File: config.mk
export PLATFORM = asap7
export DESIGN_NAME = scan_chain_ctrl_flat
export DESIGN_NICKNAME = d
export VERILOG_FILES = /design/src/rtl/scan_chain_ctrl_pkg.sv /design/src/rtl/scan_chain_ctrl_if.sv /design/src/rtl/scan_chain_ctrl_shift_reg.sv /design/src/rtl/scan_chain_ctrl.sv /design/src/flat_wrapper.sv
export SDC_FILE = /design/constraint.sdc
export NUM_CORES = 1
export LEC_CHECK = 0
export ABC_AREA = 1
export BUFFER_PORTS_ARGS = -buffer_cell BUFx2_ASAP7_75t_R
export CAP_MARGIN = 5
export CORE_ASPECT_RATIO = 0.5
export CORE_MARGIN = 1
export CORE_UTILIZATION = 50
export CORNER = BC
export DETAILED_ROUTE_END_ITERATION = 7
export GPL_TIMING_DRIVEN = 0
export PLACE_DENSITY = 0.83
export SETUP_SLACK_MARGIN = 2.0
export SLEW_MARGIN = 20
export SYNTH_ARGS = -nofsm -noshare
export SYNTH_HDL_FRONTEND = slang
export SYNTH_SLANG_ARGS = --single-unit
File: constraint.sdc
# times in ps, capacitances in fF
create_clock -name clk -period 169 [get_ports clk]
set_input_delay 50.7 -clock clk [delete_from_list [all_inputs] [get_ports clk]]
set_output_delay 50.7 -clock clk [all_outputs]
set_load 3 [all_outputs]
File: src/rtl/scan_chain_ctrl_pkg.sv
// Shared types and limits for the scan chain sequencer.
// The limits are used by elaboration-time parameter checks in the top.
package scan_chain_ctrl_pkg;

  localparam int SCAN_MAX_CHAIN   = 256;
  localparam int SCAN_MAX_CAPTURE = 15;

  typedef enum logic [2:0] {
    IDLE     = 3'd0,
    SHIFT_IN = 3'd1,
    CAPTURE  = 3'd2,
    UNLOAD   = 3'd3,
    DONE     = 3'd4
  } scan_state_e;

endpackage

File: src/rtl/scan_chain_ctrl_if.sv
// Host-side request/result signals plus the chain head/tail connection.
// The master modport is the test host and chain; slave is the sequencer.
interface scan_chain_ctrl_if #(
  parameter int CHAIN_LEN = 8
);

  logic                 start;
  logic                 abort;
  logic [CHAIN_LEN-1:0] pattern_in;
  logic [CHAIN_LEN-1:0] expect_in;
  logic                 scan_out;
  logic                 scan_enable;
  logic                 scan_in;
  logic                 busy;
  logic                 done;
  logic [CHAIN_LEN-1:0] unload_data;
  logic                 mismatch;

  modport master (
    output start, abort, pattern_in, expect_in, scan_out,
    input  scan_enable, scan_in, busy, done, unload_data, mismatch
  );

  modport slave (
    input  start, abort, pattern_in, expect_in, scan_out,
    output scan_enable, scan_in, busy, done, unload_data, mismatch
  );

endinterface

File: src/rtl/scan_chain_ctrl_shift_reg.sv
// Parallel-load, shift-left register with serial in at bit 0 and serial out
// from the MSB; used for both the load shadow and the unload shadow.
module scan_shift_reg #(
  parameter int WIDTH = 8
) (
  input  logic             clk,
  input  logic             rstn,
  input  logic             load,
  input  logic             shift,
  input  logic [WIDTH-1:0] load_data,
  input  logic             serial_in,
  output logic [WIDTH-1:0] data,
  output logic             serial_out
);

  logic [WIDTH-1:0] data_reg;

  always_ff @(posedge clk or negedge rstn) begin
    if (!rstn) begin
      data_reg <= '0;
    end else if (load) begin
      data_reg <= load_data;
    end else if (shift) begin
      data_reg <= {data_reg[WIDTH-2:0], serial_in};
    end
  end

  assign data       = data_reg;
  assign serial_out = data_reg[WIDTH-1];

endmodule

File: src/rtl/scan_chain_ctrl.sv
// Scan chain sequencer: shift a pattern in, run functional capture clocks,
// shift the captured state out and compare it with the expected vector.
module scan_chain_ctrl
  import scan_chain_ctrl_pkg::*;
#(
  parameter  int CHAIN_LEN      = 8,
  parameter  int CAPTURE_CYCLES = 1,
  localparam int CNT_W          = $clog2(CHAIN_LEN + 1)
) (
  input  logic              clk,
  input  logic              rstn,
  scan_chain_ctrl_if.slave  bus
);

  // The same counter also times the capture phase, so it must hold 15.
  localparam int CTR_W = (CNT_W > 4) ? CNT_W : 4;

  if (CHAIN_LEN < 2 || CHAIN_LEN > SCAN_MAX_CHAIN) begin : g_bad_chain_len
    $error("scan_chain_ctrl: CHAIN_LEN out of range");
  end
  if (CAPTURE_CYCLES < 1 || CAPTURE_CYCLES > SCAN_MAX_CAPTURE) begin : g_bad_capture
    $error("scan_chain_ctrl: CAPTURE_CYCLES out of range");
  end

  scan_state_e          state_reg;
  logic [CTR_W-1:0]     cnt_reg;
  logic                 scan_enable_reg;
  logic                 scan_in_reg;
  logic [CHAIN_LEN-1:0] expect_reg;
  logic [CHAIN_LEN-1:0] unload_data_reg;
  logic                 mismatch_reg;

  logic                 start_accept;
  logic                 abort_hit;
  logic                 load_serial_out;
  logic [CHAIN_LEN-1:0] load_data_unused;
  logic [CHAIN_LEN-1:0] unload_shadow;
  logic                 unload_serial_unused;
  logic [CHAIN_LEN-1:0] unload_next;

  assign start_accept = (state_reg == IDLE) && bus.start;
  assign abort_hit    = (state_reg != IDLE) && bus.abort;

  // The MSB goes straight to scan_in on the start edge, so the shadow is
  // loaded pre-shifted and its serial out always holds the next bit to send.
  scan_shift_reg #(.WIDTH(CHAIN_LEN)) u_load_shadow (
    .clk        (clk),
    .rstn       (rstn),
    .load       (start_accept),
    .shift      ((state_reg == SHIFT_IN) && !abort_hit),
    .load_data  ({bus.pattern_in[CHAIN_LEN-2:0], 1'b0}),
    .serial_in  (1'b0),
    .data       (load_data_unused),
    .serial_out (load_serial_out)
  );

  scan_shift_reg #(.WIDTH(CHAIN_LEN)) u_unload_shadow (
    .clk        (clk),
    .rstn       (rstn),
    .load       (1'b0),
    .shift      ((state_reg == UNLOAD) && !abort_hit),
    .load_data  ('0),
    .serial_in  (bus.scan_out),
    .data       (unload_shadow),
    .serial_out (unload_serial_unused)
  );

  // Value the unload shadow takes on the final unload edge.
  assign unload_next = {unload_shadow[CHAIN_LEN-2:0], bus.scan_out};

  always_ff @(posedge clk or negedge rstn) begin
    if (!rstn) begin
      state_reg       <= IDLE;
      cnt_reg         <= '0;
      scan_enable_reg <= 1'b0;
      scan_in_reg     <= 1'b0;
      expect_reg      <= '0;
      unload_data_reg <= '0;
      mismatch_reg    <= 1'b0;
    end else if (abort_hit) begin
      state_reg       <= IDLE;
      scan_enable_reg <= 1'b0;
      scan_in_reg     <= 1'b0;
    end else begin
      case (state_reg)
        IDLE: begin
          if (bus.start) begin
            expect_reg      <= bus.expect_in;
            cnt_reg         <= CTR_W'(CHAIN_LEN);
            scan_enable_reg <= 1'b1;
            scan_in_reg     <= bus.pattern_in[CHAIN_LEN-1];
            state_reg       <= SHIFT_IN;
          end
        end
        SHIFT_IN: begin
          if (cnt_reg == CTR_W'(1)) begin
            scan_enable_reg <= 1'b0;
            scan_in_reg     <= 1'b0;
            cnt_reg         <= CTR_W'(CAPTURE_CYCLES);
            state_reg       <= CAPTURE;
          end else begin
            scan_in_reg <= load_serial_out;
            cnt_reg     <= cnt_reg - CTR_W'(1);
          end
        end
        CAPTURE: begin
          if (cnt_reg == CTR_W'(1)) begin
            scan_enable_reg <= 1'b1;
            cnt_reg         <= CTR_W'(CHAIN_LEN);
            state_reg       <= UNLOAD;
          end else begin
            cnt_reg <= cnt_reg - CTR_W'(1);
          end
        end
        UNLOAD: begin
          cnt_reg <= cnt_reg - CTR_W'(1);
          if (cnt_reg == CTR_W'(1)) begin
            scan_enable_reg <= 1'b0;
            unload_data_reg <= unload_next;
            mismatch_reg    <= |(unload_next ^ expect_reg);
            state_reg       <= DONE;
          end
        end
        DONE: begin
          state_reg <= IDLE;
        end
        default: begin
          state_reg <= IDLE;
        end
      endcase
    end
  end

  assign bus.scan_enable = scan_enable_reg;
  assign bus.scan_in     = scan_in_reg;
  assign bus.busy        = (state_reg == SHIFT_IN) || (state_reg == CAPTURE) ||
                           (state_reg == UNLOAD);
  assign bus.done        = (state_reg == DONE);
  assign bus.unload_data = unload_data_reg;
  assign bus.mismatch    = mismatch_reg;

endmodule

File: src/flat_wrapper.sv
// flat-port wrapper written by rule: the top's interface ports become plain ports
module scan_chain_ctrl_flat import scan_chain_ctrl_pkg::*;
#(
  parameter  int CHAIN_LEN      = 8,
  parameter  int CAPTURE_CYCLES = 1,
  localparam int CNT_W          = $clog2(CHAIN_LEN + 1)
)
  (clk, rstn, bus_start, bus_abort, bus_pattern_in, bus_expect_in, bus_scan_out, bus_scan_enable, bus_scan_in, bus_busy, bus_done, bus_unload_data, bus_mismatch);
  scan_chain_ctrl_if #(.CHAIN_LEN(CHAIN_LEN)) bus_i ();
  input  logic clk;
  input  logic rstn;
  input wire logic [$bits(bus_i.start)-1:0] bus_start;
  input wire logic [$bits(bus_i.abort)-1:0] bus_abort;
  input wire logic [$bits(bus_i.pattern_in)-1:0] bus_pattern_in;
  input wire logic [$bits(bus_i.expect_in)-1:0] bus_expect_in;
  input wire logic [$bits(bus_i.scan_out)-1:0] bus_scan_out;
  output wire logic [$bits(bus_i.scan_enable)-1:0] bus_scan_enable;
  output wire logic [$bits(bus_i.scan_in)-1:0] bus_scan_in;
  output wire logic [$bits(bus_i.busy)-1:0] bus_busy;
  output wire logic [$bits(bus_i.done)-1:0] bus_done;
  output wire logic [$bits(bus_i.unload_data)-1:0] bus_unload_data;
  output wire logic [$bits(bus_i.mismatch)-1:0] bus_mismatch;
  assign bus_i.start = bus_start;
  assign bus_i.abort = bus_abort;
  assign bus_i.pattern_in = bus_pattern_in;
  assign bus_i.expect_in = bus_expect_in;
  assign bus_i.scan_out = bus_scan_out;
  assign bus_scan_enable = bus_i.scan_enable;
  assign bus_scan_in = bus_i.scan_in;
  assign bus_busy = bus_i.busy;
  assign bus_done = bus_i.done;
  assign bus_unload_data = bus_i.unload_data;
  assign bus_mismatch = bus_i.mismatch;
  scan_chain_ctrl #(.CHAIN_LEN(CHAIN_LEN), .CAPTURE_CYCLES(CAPTURE_CYCLES)) u_core (.clk(clk), .rstn(rstn), .bus(bus_i));
endmodule
==> qor.yml, run 1 <==
drt:
  drt_iter0_drc: 71
  route.detailed.vias_per_inst: 6.159
  drt-wirelength-per-cell_um: 1.725
  post-route-drc-count: 0
  routed_length_on_m2_um: 245
  detailroute.wirelength.m4_um: 54
  vias: 2439
  first_pass_iters: 3
  routed-wl-m3_um: 355
  final_routed_wirelength_across_all_metal_layers_um: 683
  top_layer: "M5"
  detail-route-antenna-nets: 0
global_routing:
  grt_start_max_net_pins: 41
  via_count_of_the_first_global_routing_pass: 2288
  grt_first_pass_wirelength_um: 1037
  gr-usage-all-layers_pct: 7.763
  grt_overflow_total: 0
min_path:
  hp-class: "primary input to flop"
  min-delay-start: "bus_expect_in[2]"
floorplanning:
  dieHeight_um: 7.795
  core_sq_um: 65.52
  start_util_pct: 51.25
  floorplan.die.width_um: 13.59
  fp.dieArea_sq_um: 105.9
  boundaryPins: 34
  floorplan.rows: 21
timing:
  max_slew.worst_pin.slew_ps: 132.5
  final_min_period_over_clock_period_pct: 113.9
  slew_headroom_pct: 58.61
  timing.clock.skew_ps: 2.577
  layout_min_cycle_time_ps: 192.5
  final.setup.worst_slack_ps: -23.50
  achievable-frequency_mhz: 5195
  hold_viol_final: 0
  grt_setup_unrepaired: "yes"
  drv_slew: 0
  setup_viol: 42
synthesis:
  ys.warnings.count: 1
  synth.cell_area_sq_um: 33.58
  average_footprint_of_a_synthesized_cell_sq_um: 0.1519
  ys_ff_latch: 40
  postSynthCellCount: 221
  synthDistinctLibCells: 29
  yosysSeqAreaShare_pct: 45.16
setup_path:
  worst-endpoint-arrival_ps: 142
  crit_path_start: "u_core.state_reg[1]"
  timing_worst_setup_path_type: "flop to output port"
  regToRegEndpoint: "u_core.bus.unload_data[0]"
  r2r_slack_ps: -19
  critical_path.startpoint_type: "flop"
  reg2reg_depth: 9
  worstPathMaxFanout: 5
  critical-path-slowest-cell: "DFFASRHQNx1_ASAP7_75t_R"
  timing.critical_path.to: "bus_done"
  cp_data_required_time_ps: 118
  timing.critical_path.slowest_cell_delay_ps: 45
  r2r-start: "u_core.state_reg[1]"
  path_cells: "BUFx6f > NAND2x2 > NOR2x1 > BUFx3"
  crit_path_end_kind: "output port"
clocking:
  clk_path_buf_depth: 2
  htreeDepth: 2
  cts_root_buf: "BUFx4_ASAP7_75t_R"
  clk_latency_ps: 43
  clkTransAtPathRegs_ps: 19
  cts_made_buffers: 5
  clock_sink_count: 40
  cts_tree: "done"
final_layout:
  postLayoutCellArea_sq_um: 46.57
  insertedDiodeCount: 0
  syn_to_final_growth_pct: 38.69
  final_net_count: 374
  layout.cells.non_filler: 396
  drive_gt1_share_pct: 48.02
  postLayoutCoreUtil_pct: 71.07
  fillerInstances: 285
power_and_ir_drop:
  p_leak_nw: 28.57
  power-per-cell-area_mw_per_mm2: 52070
  vdd.ir_drop.worst_mv: 16.88
outcome:
  violated_checks: "negative setup slack"
  outcome: "finished, violations left"
placement:
  post-dp-hpwl_um: 416.8
  port_buffers: 33
  place_area_sq_um: 38.93
  dp_cells: 335
  final_weighted_congestion_of_routability_driven_global_placement: 0.5263
flow_run:
  drv.max_cap_violation_count: 0
## critical path: cells and delay by family, from the launching register on
| family | cells | cell delay, ps |
|---|---|---|
| AND/OR/NAND/NOR | 2 | 20 |
| buffers and inverters | 2 | 34 |
| flip-flops | 1 | 45 |
## cell type report
type                            instances  area, sq um  share of cell area, %
Tap cell                               42        1.225                  2.630
Tie cell                               40        1.750                  3.757
Timing Repair Buffer                   86        8.092                  17.38
Multi-Input combinational cell        141        16.32                  35.03
Inverter                               32        1.852                  3.976
Sequential cell                        40        15.16                  32.56
Clock buffer                            6       0.6853                  1.472
Timing Repair inverter                  1      0.08748                 0.1879
Buffer                                  6        1.225                  2.630
Clock inverter                          2       0.1750                 0.3757
## how the worst min path moves through the flow
stage / slack (ps) / cells after the start / endpoint
after floorplan: 34 / 0 / u_core.bus.mismatch
after global placement: 39 / 1 / u_core.bus.unload_data[0]
after detailed placement: 40 / 1 / u_core.bus.unload_data[0]
after CTS: 20 / 2 / u_core.expect_reg[5]
after global routing: 19 / 2 / u_core.expect_reg[5]
final: 21 / 2 / u_core.expect_reg[2]
## where the power goes
| part | switching, mW | total [mW] | internal, mW |
|---|---|---|---|
| Clock | 0.131 | 0.236 | 0.106 |
| Sequential | 0.152 | 0.720 | 0.568 |
| Combinational | 0.701 | 1.47 | 0.767 |
## metrics by stage
step | hold slack (ps) | TNS, ps | worst slack (ps) | total power [mW]
final | 20.57 | -528.5 | -23.50 | 2.425
after global routing | 19.19 | -703.8 | -27.45 | 2.496
after CTS | 20.41 | -285.5 | -21.43 | 2.204
after detailed placement | 39.71 | -524.8 | -29.97 | 1.804
after global placement | 39.25 | -470.3 | -27.70 | 1.783
after floorplan | 33.80 | -119.3 | -11.26 | 1.658
## repair_timing
action	4_1_cts	5_1_grt
endpoints found under the setup margin	40	52
gates cloned	1	3
hold buffers	0	0
setup buffers	26	24
pin swaps	12	17
gates resized for setup	16	41
## cells in the final DEF (no fill, tap or decap), drive strengths merged
master	synthesis	layout
AND2	4	4
AOI22	3	3
NOR3	1	1
AND4	1	1
AO21	19	19
NAND2	30	30
OAI21	22	22
BUF	7	98
AND3	2	2
OA21	3	3
XNOR2	3	3
OA211	1	1
TIEHI	1	40
OR4	5	5
INV	32	35
XOR2	6	6
DFFASRHQN	40	40
NOR2	29	29
AO22	4	4
AOI21	8	8
## Yosys cell counts
library cell              n  area, sq um
AND3x4_ASAP7_75t_R        1       0.2041
NOR3x1_ASAP7_75t_R        1       0.1604
OA21x2_ASAP7_75t_R        3       0.3062
NOR2x2_ASAP7_75t_R        3       0.4374
AO21x2_ASAP7_75t_R        8       0.8165
AND3x1_ASAP7_75t_R        1      0.08748
XOR2x2_ASAP7_75t_R        6       0.9623
AND2x4_ASAP7_75t_R        1       0.1458
OA211x2_ASAP7_75t_R       1       0.1166
OR4x1_ASAP7_75t_R         5       0.5103
DFFASRHQNx1_ASAP7_75t_R  40        15.16
BUFx12f_ASAP7_75t_R       3       0.7873
AND4x1_ASAP7_75t_R        1       0.1021
TIEHIx1_ASAP7_75t_R       1      0.04374
AOI22x1_ASAP7_75t_R       3       0.4374
BUFx2_ASAP7_75t_R         1      0.07290
INVx8_ASAP7_75t_R         2       0.2916
AO22x2_ASAP7_75t_R        4       0.5832
BUFx6f_ASAP7_75t_R        3       0.4374
NAND2x2_ASAP7_75t_R       8        1.166
OAI21x1_ASAP7_75t_R      22        2.566
AO21x1_ASAP7_75t_R       11       0.9623
XNOR2x2_ASAP7_75t_R       3       0.4811
INVx2_ASAP7_75t_R         2       0.1166
INVx1_ASAP7_75t_R        28        1.225
AOI21x1_ASAP7_75t_R       8       0.9331
NOR2x1_ASAP7_75t_R       26        2.274
AND2x2_ASAP7_75t_R        3       0.2624
NAND2x1_ASAP7_75t_R      22        1.925
## cells by family after synthesis
| group | share of synthesized area [%] |
|---|---|
| AND/OR/NAND/NOR | 21.67 |
| AO/OA/AOI/OAI | 20.02 |
| flip-flops | 45.16 |
| other | 0.1303 |
| XOR/XNOR | 4.299 |
| buffers and inverters | 8.728 |
## per-layer routing
layer / vias up / GRT usage [%]
M6: 0 / 0
M1: 929 / -
M5: 0 / 2.978
M7: - / 0
M3: 138 / 16.35
M4: 37 / 1.989
M2: 1335 / 16.76
(Power assumes the default switching activity.)
==> inputs of run 2 (changes only) <==
--- a/config.mk
+++ b/config.mk
@@ -6,15 +6,15 @@
 export NUM_CORES = 1
 export LEC_CHECK = 0
 export ABC_AREA = 1
-export BUFFER_PORTS_ARGS = -buffer_cell BUFx2_ASAP7_75t_R
 export CAP_MARGIN = 5
 export CORE_ASPECT_RATIO = 0.5
 export CORE_MARGIN = 1
 export CORE_UTILIZATION = 50
 export CORNER = BC
 export DETAILED_ROUTE_END_ITERATION = 7
+export DONT_BUFFER_PORTS = 1
 export GPL_TIMING_DRIVEN = 0
-export PLACE_DENSITY = 0.83
+export PLACE_DENSITY = 0.78
 export SETUP_SLACK_MARGIN = 2.0
 export SLEW_MARGIN = 20
 export SYNTH_ARGS = -nofsm -noshare
==> qor.yml, run 2 (synthesis results as in run 1) <==
timing:
  hold_viol_final: 0  # unchanged
  drv_slew: 0  # unchanged
  achievable-frequency_mhz: 5325  # +2.5%
  layout_min_cycle_time_ps: 187.8  # -4.719 ps
  finalHoldWorstSlack_ps: 5.853  # -14.72 ps
  timing.clock.skew_ps: 3.027  # +0.4498 ps
  slew_headroom_pct: 56.81  # -1.8 points
  max_slew.worst_pin.slew_ps: 138.2  # +5.737 ps
  final.setup.worst_slack_ps: -18.78  # +4.719 ps
  setup_viol: 37  # -12%
  grt_setup_unrepaired: "yes"
  final_min_period_over_clock_period_pct: 111.1  # -2.8 points
clocking:
  clkTransAtPathRegs_ps: 19  # about the same
  clock_sink_count: 40  # unchanged
  clk_latency_ps: 43  # about the same
  clk_path_buf_depth: 2  # unchanged
  htreeDepth: 2  # unchanged
  cts_tree: "done"
  cts_root_buf: "BUFx4_ASAP7_75t_R"
  cts_made_buffers: 5  # unchanged
power_and_ir_drop:
  p_leak_nw: 23.08  # -19%
  design_power_total_mw: 2.187  # -9.8%
  power-per-cell-area_mw_per_mm2: 53040  # +1.9%
  vdd.ir_drop.worst_mv: 15.88  # -5.9%
global_routing:
  gr-usage-all-layers_pct: 7.219  # -0.54 points
  grt_start_max_net_pins: 41  # unchanged
  grt_overflow_total: 0  # unchanged
  grt_first_pass_wirelength_um: 962  # -7.2%
  via_count_of_the_first_global_routing_pass: 2082  # -9.0%
setup_path:
  timing_worst_setup_path_type: "flop to output port"
  cp_data_required_time_ps: 118  # about the same
  worstPathMaxFanout: 4  # -1
  critical_path.startpoint_type: "flop"
  crit_path_end_kind: "output port"
  worst-endpoint-arrival_ps: 137  # -5 ps
floorplanning:
  floorplan.die.width_um: 13.59  # unchanged
  start_util_pct: 51.25  # unchanged
  boundaryPins: 34  # unchanged
  fp.dieArea_sq_um: 105.9  # unchanged
  floorplan.rows: 21  # unchanged
  dieHeight_um: 7.795  # unchanged
  core_sq_um: 65.52  # unchanged
drt:
  post-route-drc-count: 0  # unchanged
  drt-wirelength-per-cell_um: 1.751  # +1.5%
  detail-route-antenna-nets: 0  # unchanged
  first_pass_iters: 3  # unchanged
  route.detailed.vias_per_inst: 6.325  # +2.7%
  vias: 2138  # -12%
  drt_iter0_drc: 52  # -27%
  final_routed_wirelength_across_all_metal_layers_um: 592  # -13%
placement:
  post-dp-hpwl_um: 419.2  # +0.58%
  dp_worst_setup_slack_ps: -24.37  # +5.601 ps
  place_area_sq_um: 36.52  # -6.2%
  final_weighted_congestion_of_routability_driven_global_placement: 0.5177  # -1.6%
  port_buffers: 0  # -100%
final_layout:
  insertedDiodeCount: 0  # unchanged
  final_net_count: 316  # -16%
  layout_common_cells: "DFFASRHQNx1_ASAP7_75t_R (40), TIEHIx1_ASAP7_75t_R (40), INVx1_ASAP7_75t_R (27), NOR2x1_ASAP7_75t_R (23), OAI21x1_ASAP7_75t_R (22)"
  syn_to_final_growth_pct: 22.80
  postLayoutCoreUtil_pct: 62.93  # -8.1 points
  drive_gt1_share_pct: 34.80  # -13 points
  postLayoutCellArea_sq_um: 41.23  # -11%
min_path:
  hp-class: "primary input to flop"
outcome:
  violated_checks: "negative setup slack"
  outcome: "finished, violations left"
flow_run:
  drv.max_cap_violation_count: 0  # unchanged
==> run 2: cell types whose count changed in the layout (fill, tap and decap cells not counted), moves of 6 or more <==
cell and delta:
INVx2_ASAP7_75t_R -8, BUFx2_ASAP7_75t_R -22, BUFx6f_ASAP7_75t_R -6, BUFx3_ASAP7_75t_R -31, INVx1_ASAP7_75t_R +10
==> run 2: metrics by stage <==
stage               std cells  setup TNS, ps
floorplan                 260         -119.3
global placement          302         -419.4
detailed placement        302         -471.8
CTS                       330         -225.7
global route              338         -569.4
finish                    338         -346.2
==> run 2: critical path, cell delays in order (launching register included) <==
cell	delay (ps)
DFFASRHQNx1_ASAP7_75t_R	45
BUFx6f_ASAP7_75t_R	17
INVx8_ASAP7_75t_R	5
AOI21x1_ASAP7_75t_R	26
==> run 2: routing by layer <==
metal	vias to the layer above	wire length, um	GRT usage [%]
M1	813	-	-
M2	1205	229	15.77
M3	97	290	14.62
M4	23	44	2.409
M5	0	27	2.685
M6	0	0	0
M7	-	0	0
==> run 2: where the power goes <==
part | internal, mW | switching, mW
combinational | 0.607 | 0.630
sequential | 0.568 | 0.146
clock | 0.105 | 0.131
total | 1.28 | 0.907
==> run 2: final timing paths <==
check | from | to | slack [ps] | cells past startpoint
worst min-delay path | bus_scan_out | u_core.bus.unload_data[0] | 6 | 2
worst min register to register | u_core.bus.unload_data[0] | u_core.bus.unload_data[0] | 39 | 1
max in group asynchronous | rstn | u_core.expect_reg[5] | 112 | 1
worst max-delay path | u_core.state_reg[2] | bus_busy | -19 | 3
worst max register to register | u_core.state_reg[2] | u_core.bus.unload_data[2] | -15 | 9
min in group asynchronous | rstn | u_core.u_load_shadow.data[5] | 28 | 1
==> run 2: layout make-up <==
| class | count | area, sq um |
|---|---|---|
| plain buffers | 6 | 1.108 |
| clock buffers | 6 | 0.6853 |
| clock inverters | 2 | 0.1750 |
| fillers | 326 | 24.29 |
| inverters | 32 | 1.648 |
| multi-input cells | 141 | 16.26 |
| flip-flops and latches | 40 | 15.16 |
| well taps | 42 | 1.225 |
| tie cells | 40 | 1.750 |
| repair buffers | 28 | 3.135 |
| repair inverters | 1 | 0.08748 |
==> run 2: timing repair <==
action	CTS	global route
endpoints found under the setup margin	39	42
pin swaps	11	8
gates cloned	1	3
hold buffers	1	0
resized for setup	19	9
hold endpoints to repair	40	0
setup buffers	19	5
==> inputs of run 3 (changes only) <==
--- a/config.mk
+++ b/config.mk
@@ -8,13 +8,14 @@
 export ABC_AREA = 1
 export CAP_MARGIN = 5
 export CORE_ASPECT_RATIO = 0.5
-export CORE_MARGIN = 1
+export CORE_MARGIN = 1.5
 export CORE_UTILIZATION = 50
 export CORNER = BC
 export DETAILED_ROUTE_END_ITERATION = 7
 export DONT_BUFFER_PORTS = 1
 export GPL_TIMING_DRIVEN = 0
 export PLACE_DENSITY = 0.78
+export REMOVE_ABC_BUFFERS = 1
 export SETUP_SLACK_MARGIN = 2.0
 export SLEW_MARGIN = 20
 export SYNTH_ARGS = -nofsm -noshare
==> qor.yml, run 3 (synthesis results as in run 1) <==
setup_path:
  critical-path-slowest-cell: "DFFASRHQNx1_ASAP7_75t_R"
  path_cells: "BUFx3 > INVx8 > AOI21x1"
  critical_path.top_delay_family: "flip-flops"
  r2r-start: "u_core.state_reg[2]"
  critical_path.startpoint_type: "flop"
  crit_path_end_kind: "output port"
  regToRegEndpoint: "u_core.bus.unload_data[0]"
  worstPathMaxFanout: 4  # unchanged
  cp_data_required_time_ps: 118  # about the same
  worst-endpoint-arrival_ps: 139  # +2 ps
  timing.critical_path.slowest_cell_delay_ps: 41  # -4 ps
  timing_worst_setup_path_type: "flop to output port"
  reg2reg_depth: 9  # unchanged
  r2r_slack_ps: -15  # about the same
  buf_inv_on_cp: 2  # unchanged
floorplanning:
  floorplan.rows: 21  # unchanged
  fp.dieArea_sq_um: 128.3  # +21%
  start_util_pct: 51.25  # unchanged
  boundaryPins: 34  # unchanged
  core_sq_um: 65.52  # unchanged
  dieHeight_um: 8.795  # +13%
  floorplan.die.width_um: 14.59  # +7.4%
clocking:
  clkTransAtPathRegs_ps: 18  # about the same
  clk_path_buf_depth: 2  # unchanged
  cts_root_buf: "BUFx4_ASAP7_75t_R"
  cts_tree: "done"
  cts_made_buffers: 5  # unchanged
  clock_sink_count: 40  # unchanged
  htreeDepth: 2  # unchanged
  clk_latency_ps: 42  # about the same
global_routing:
  gr-usage-all-layers_pct: 6.218  # -1.0 points
  grt_overflow_total: 0  # unchanged
  via_count_of_the_first_global_routing_pass: 2054  # -1.3%
  grt_start_max_net_pins: 41  # unchanged
  grt_first_pass_wirelength_um: 1023  # +6.3%
min_path:
  min-delay-start: "bus_scan_out"
  whs_path_depth: 2  # unchanged
  worstHoldEndpoint: "u_core.bus.unload_data[0]"
  hp-class: "primary input to flop"
timing:
  achievable-frequency_mhz: 5277  # -0.90%
  slew_headroom_pct: 55.34  # -1.5 points
  final.setup.worst_slack_ps: -20.49  # -1.710 ps
  max_slew.worst_pin.slew_ps: 142.9  # +4.700 ps
  setup_total_negative_slack_ps: -347.1  # -0.8340 ps
  layout_min_cycle_time_ps: 189.5  # +1.710 ps
  hold_viol_final: 0  # unchanged
  drv_slew: 0  # unchanged
  timing.clock.skew_ps: 2.443  # -0.5839 ps
  final_min_period_over_clock_period_pct: 112.1  # +1.0 points
  grt_setup_unrepaired: "yes"
  setup_viol: 39  # +5.4%
power_and_ir_drop:
  p_leak_nw: 24.29  # +5.2%
  power-per-cell-area_mw_per_mm2: 53650  # +1.1%
  combPwrFrac_pct: 57.8  # +1.2 points
  p_switching_mw: 0.9354  # +3.1%
  vdd.ir_drop.worst_mv: 16.05  # +1.1%
  p_seq_share_pct: 31.9  # -0.7 points
  clkPwrFrac_pct: 10.3  # -0.5 points
  p_int_mw: 1.334  # +4.3%
  power.share.switching_pct: 41.21  # -0.27 points
  design_power_total_mw: 2.270  # +3.8%
placement:
  post-dp-hpwl_um: 385.2  # -8.1%
  final_weighted_congestion_of_routability_driven_global_placement: 0.4721  # -8.8%
  port_buffers: 0  # unchanged
  dp_cells: 295  # -2.3%
  place_area_sq_um: 35.21  # -3.6%
final_layout:
  multi_input_gate_area_sq_um: 16.72  # +2.9%
  final_net_count: 323  # +2.2%
  layout_common_cells: "DFFASRHQNx1_ASAP7_75t_R (40), TIEHIx1_ASAP7_75t_R (40), INVx1_ASAP7_75t_R (27)"
  postLayoutCellArea_sq_um: 42.31  # +2.6%
  fillerInstances: 304  # -6.7%
  syn_to_final_growth_pct: 26.01
  drive_gt1_share_pct: 38.74  # +3.9 points
  ff_latch_area_sq_um: 15.16  # unchanged
  insertedDiodeCount: 0  # unchanged
  layout.cells.non_filler: 344  # +1.8%
outcome:
  outcome: "finished, violations left"
  violated_checks: "negative setup slack"
drt:
  first_pass_iters: 2  # -1
  vias: 2183  # +2.1%
  route.detailed.vias_per_inst: 6.346  # +0.32%
  drt-wirelength-per-cell_um: 1.817  # +3.7%
  final_routed_wirelength_across_all_metal_layers_um: 625  # +5.6%
  drt_iter0_drc: 50  # -3.8%
  post-route-drc-count: 0  # unchanged
  detail-route-antenna-nets: 0  # unchanged
flow_run:
  drv.max_cap_violation_count: 0  # unchanged
## run 3: cell count changes in the layout (fill, tap and decap cells not counted), sizes merged
cell and delta:
INV -1, BUF +7
## run 3: stage by stage
stage	util [%]	hold WS (ps)	setup slack, ps
2_1_floorplan	-	33.80	-39.66
4_1_cts	63.82	6.873	-18.73
3_3_place_gp	53.74	35.10	-50.00
5_1_grt	64.58	4.265	-23.42
3_5_place_dp	53.74	35.04	-53.72
6_report	64.58	5.921	-20.49
## run 3: layout make-up
type                       count  area share, %
sequential                    40          35.84
timing repair inverter         1         0.2068
inverter                      32          3.963
tap                           42          2.895
clock inverter                 1         0.2068
tie                           40          4.135
clock buffer                   6          1.757
multi-input combinational    141          39.52
timing repair buffer          41          11.47
## run 3: worst max path at each step
stage                     cells past startpoint                   endpoint                 from  slack [ps]
after floorplan                               6  u_core.bus.unload_data[0]  u_core.state_reg[2]         -40
after global placement                        6  u_core.bus.unload_data[0]  u_core.state_reg[2]         -50
after detailed placement                      6  u_core.bus.unload_data[0]  u_core.state_reg[2]         -54
after CTS                                     3                   bus_done  u_core.state_reg[0]         -19
after global routing                          3                   bus_busy  u_core.state_reg[2]         -23
final                                         3                   bus_busy  u_core.state_reg[2]         -20
## run 3: power groups by stage
stage,sequential (mW),combinational (mW),clock [mW]
floorplan,0.722,0.889,0
global placement,0.738,0.937,0
detailed placement,0.740,0.949,0
CTS,0.711,1.28,0.236
global route,0.734,1.36,0.248
finish,0.724,1.31,0.234
## run 3: layer usage
| metal | wire length [um] | part of all wire, % | track usage, % | vias to the layer above |
|---|---|---|---|---|
| M1 | - | - | - | 826 |
| M6 | 0 | 0 | 0 | 0 |
| M2 | 231 | 37 | 13.89 | 1217 |
| M5 | 29 | 4.6 | 1.876 | 0 |
| M3 | 313 | 50 | 12.67 | 109 |
| M7 | 0 | 0 | 0 | - |
| M4 | 51 | 8.2 | 1.922 | 31 |
## run 3: timing repair
action,4_1_cts,5_1_grt
hold buffers,1,0
hold endpoints to repair,40,0
endpoints found under the setup margin,42,42
pin swaps,19,20
gates resized for setup,32,14
setup buffers,38,3
cloned,3,0
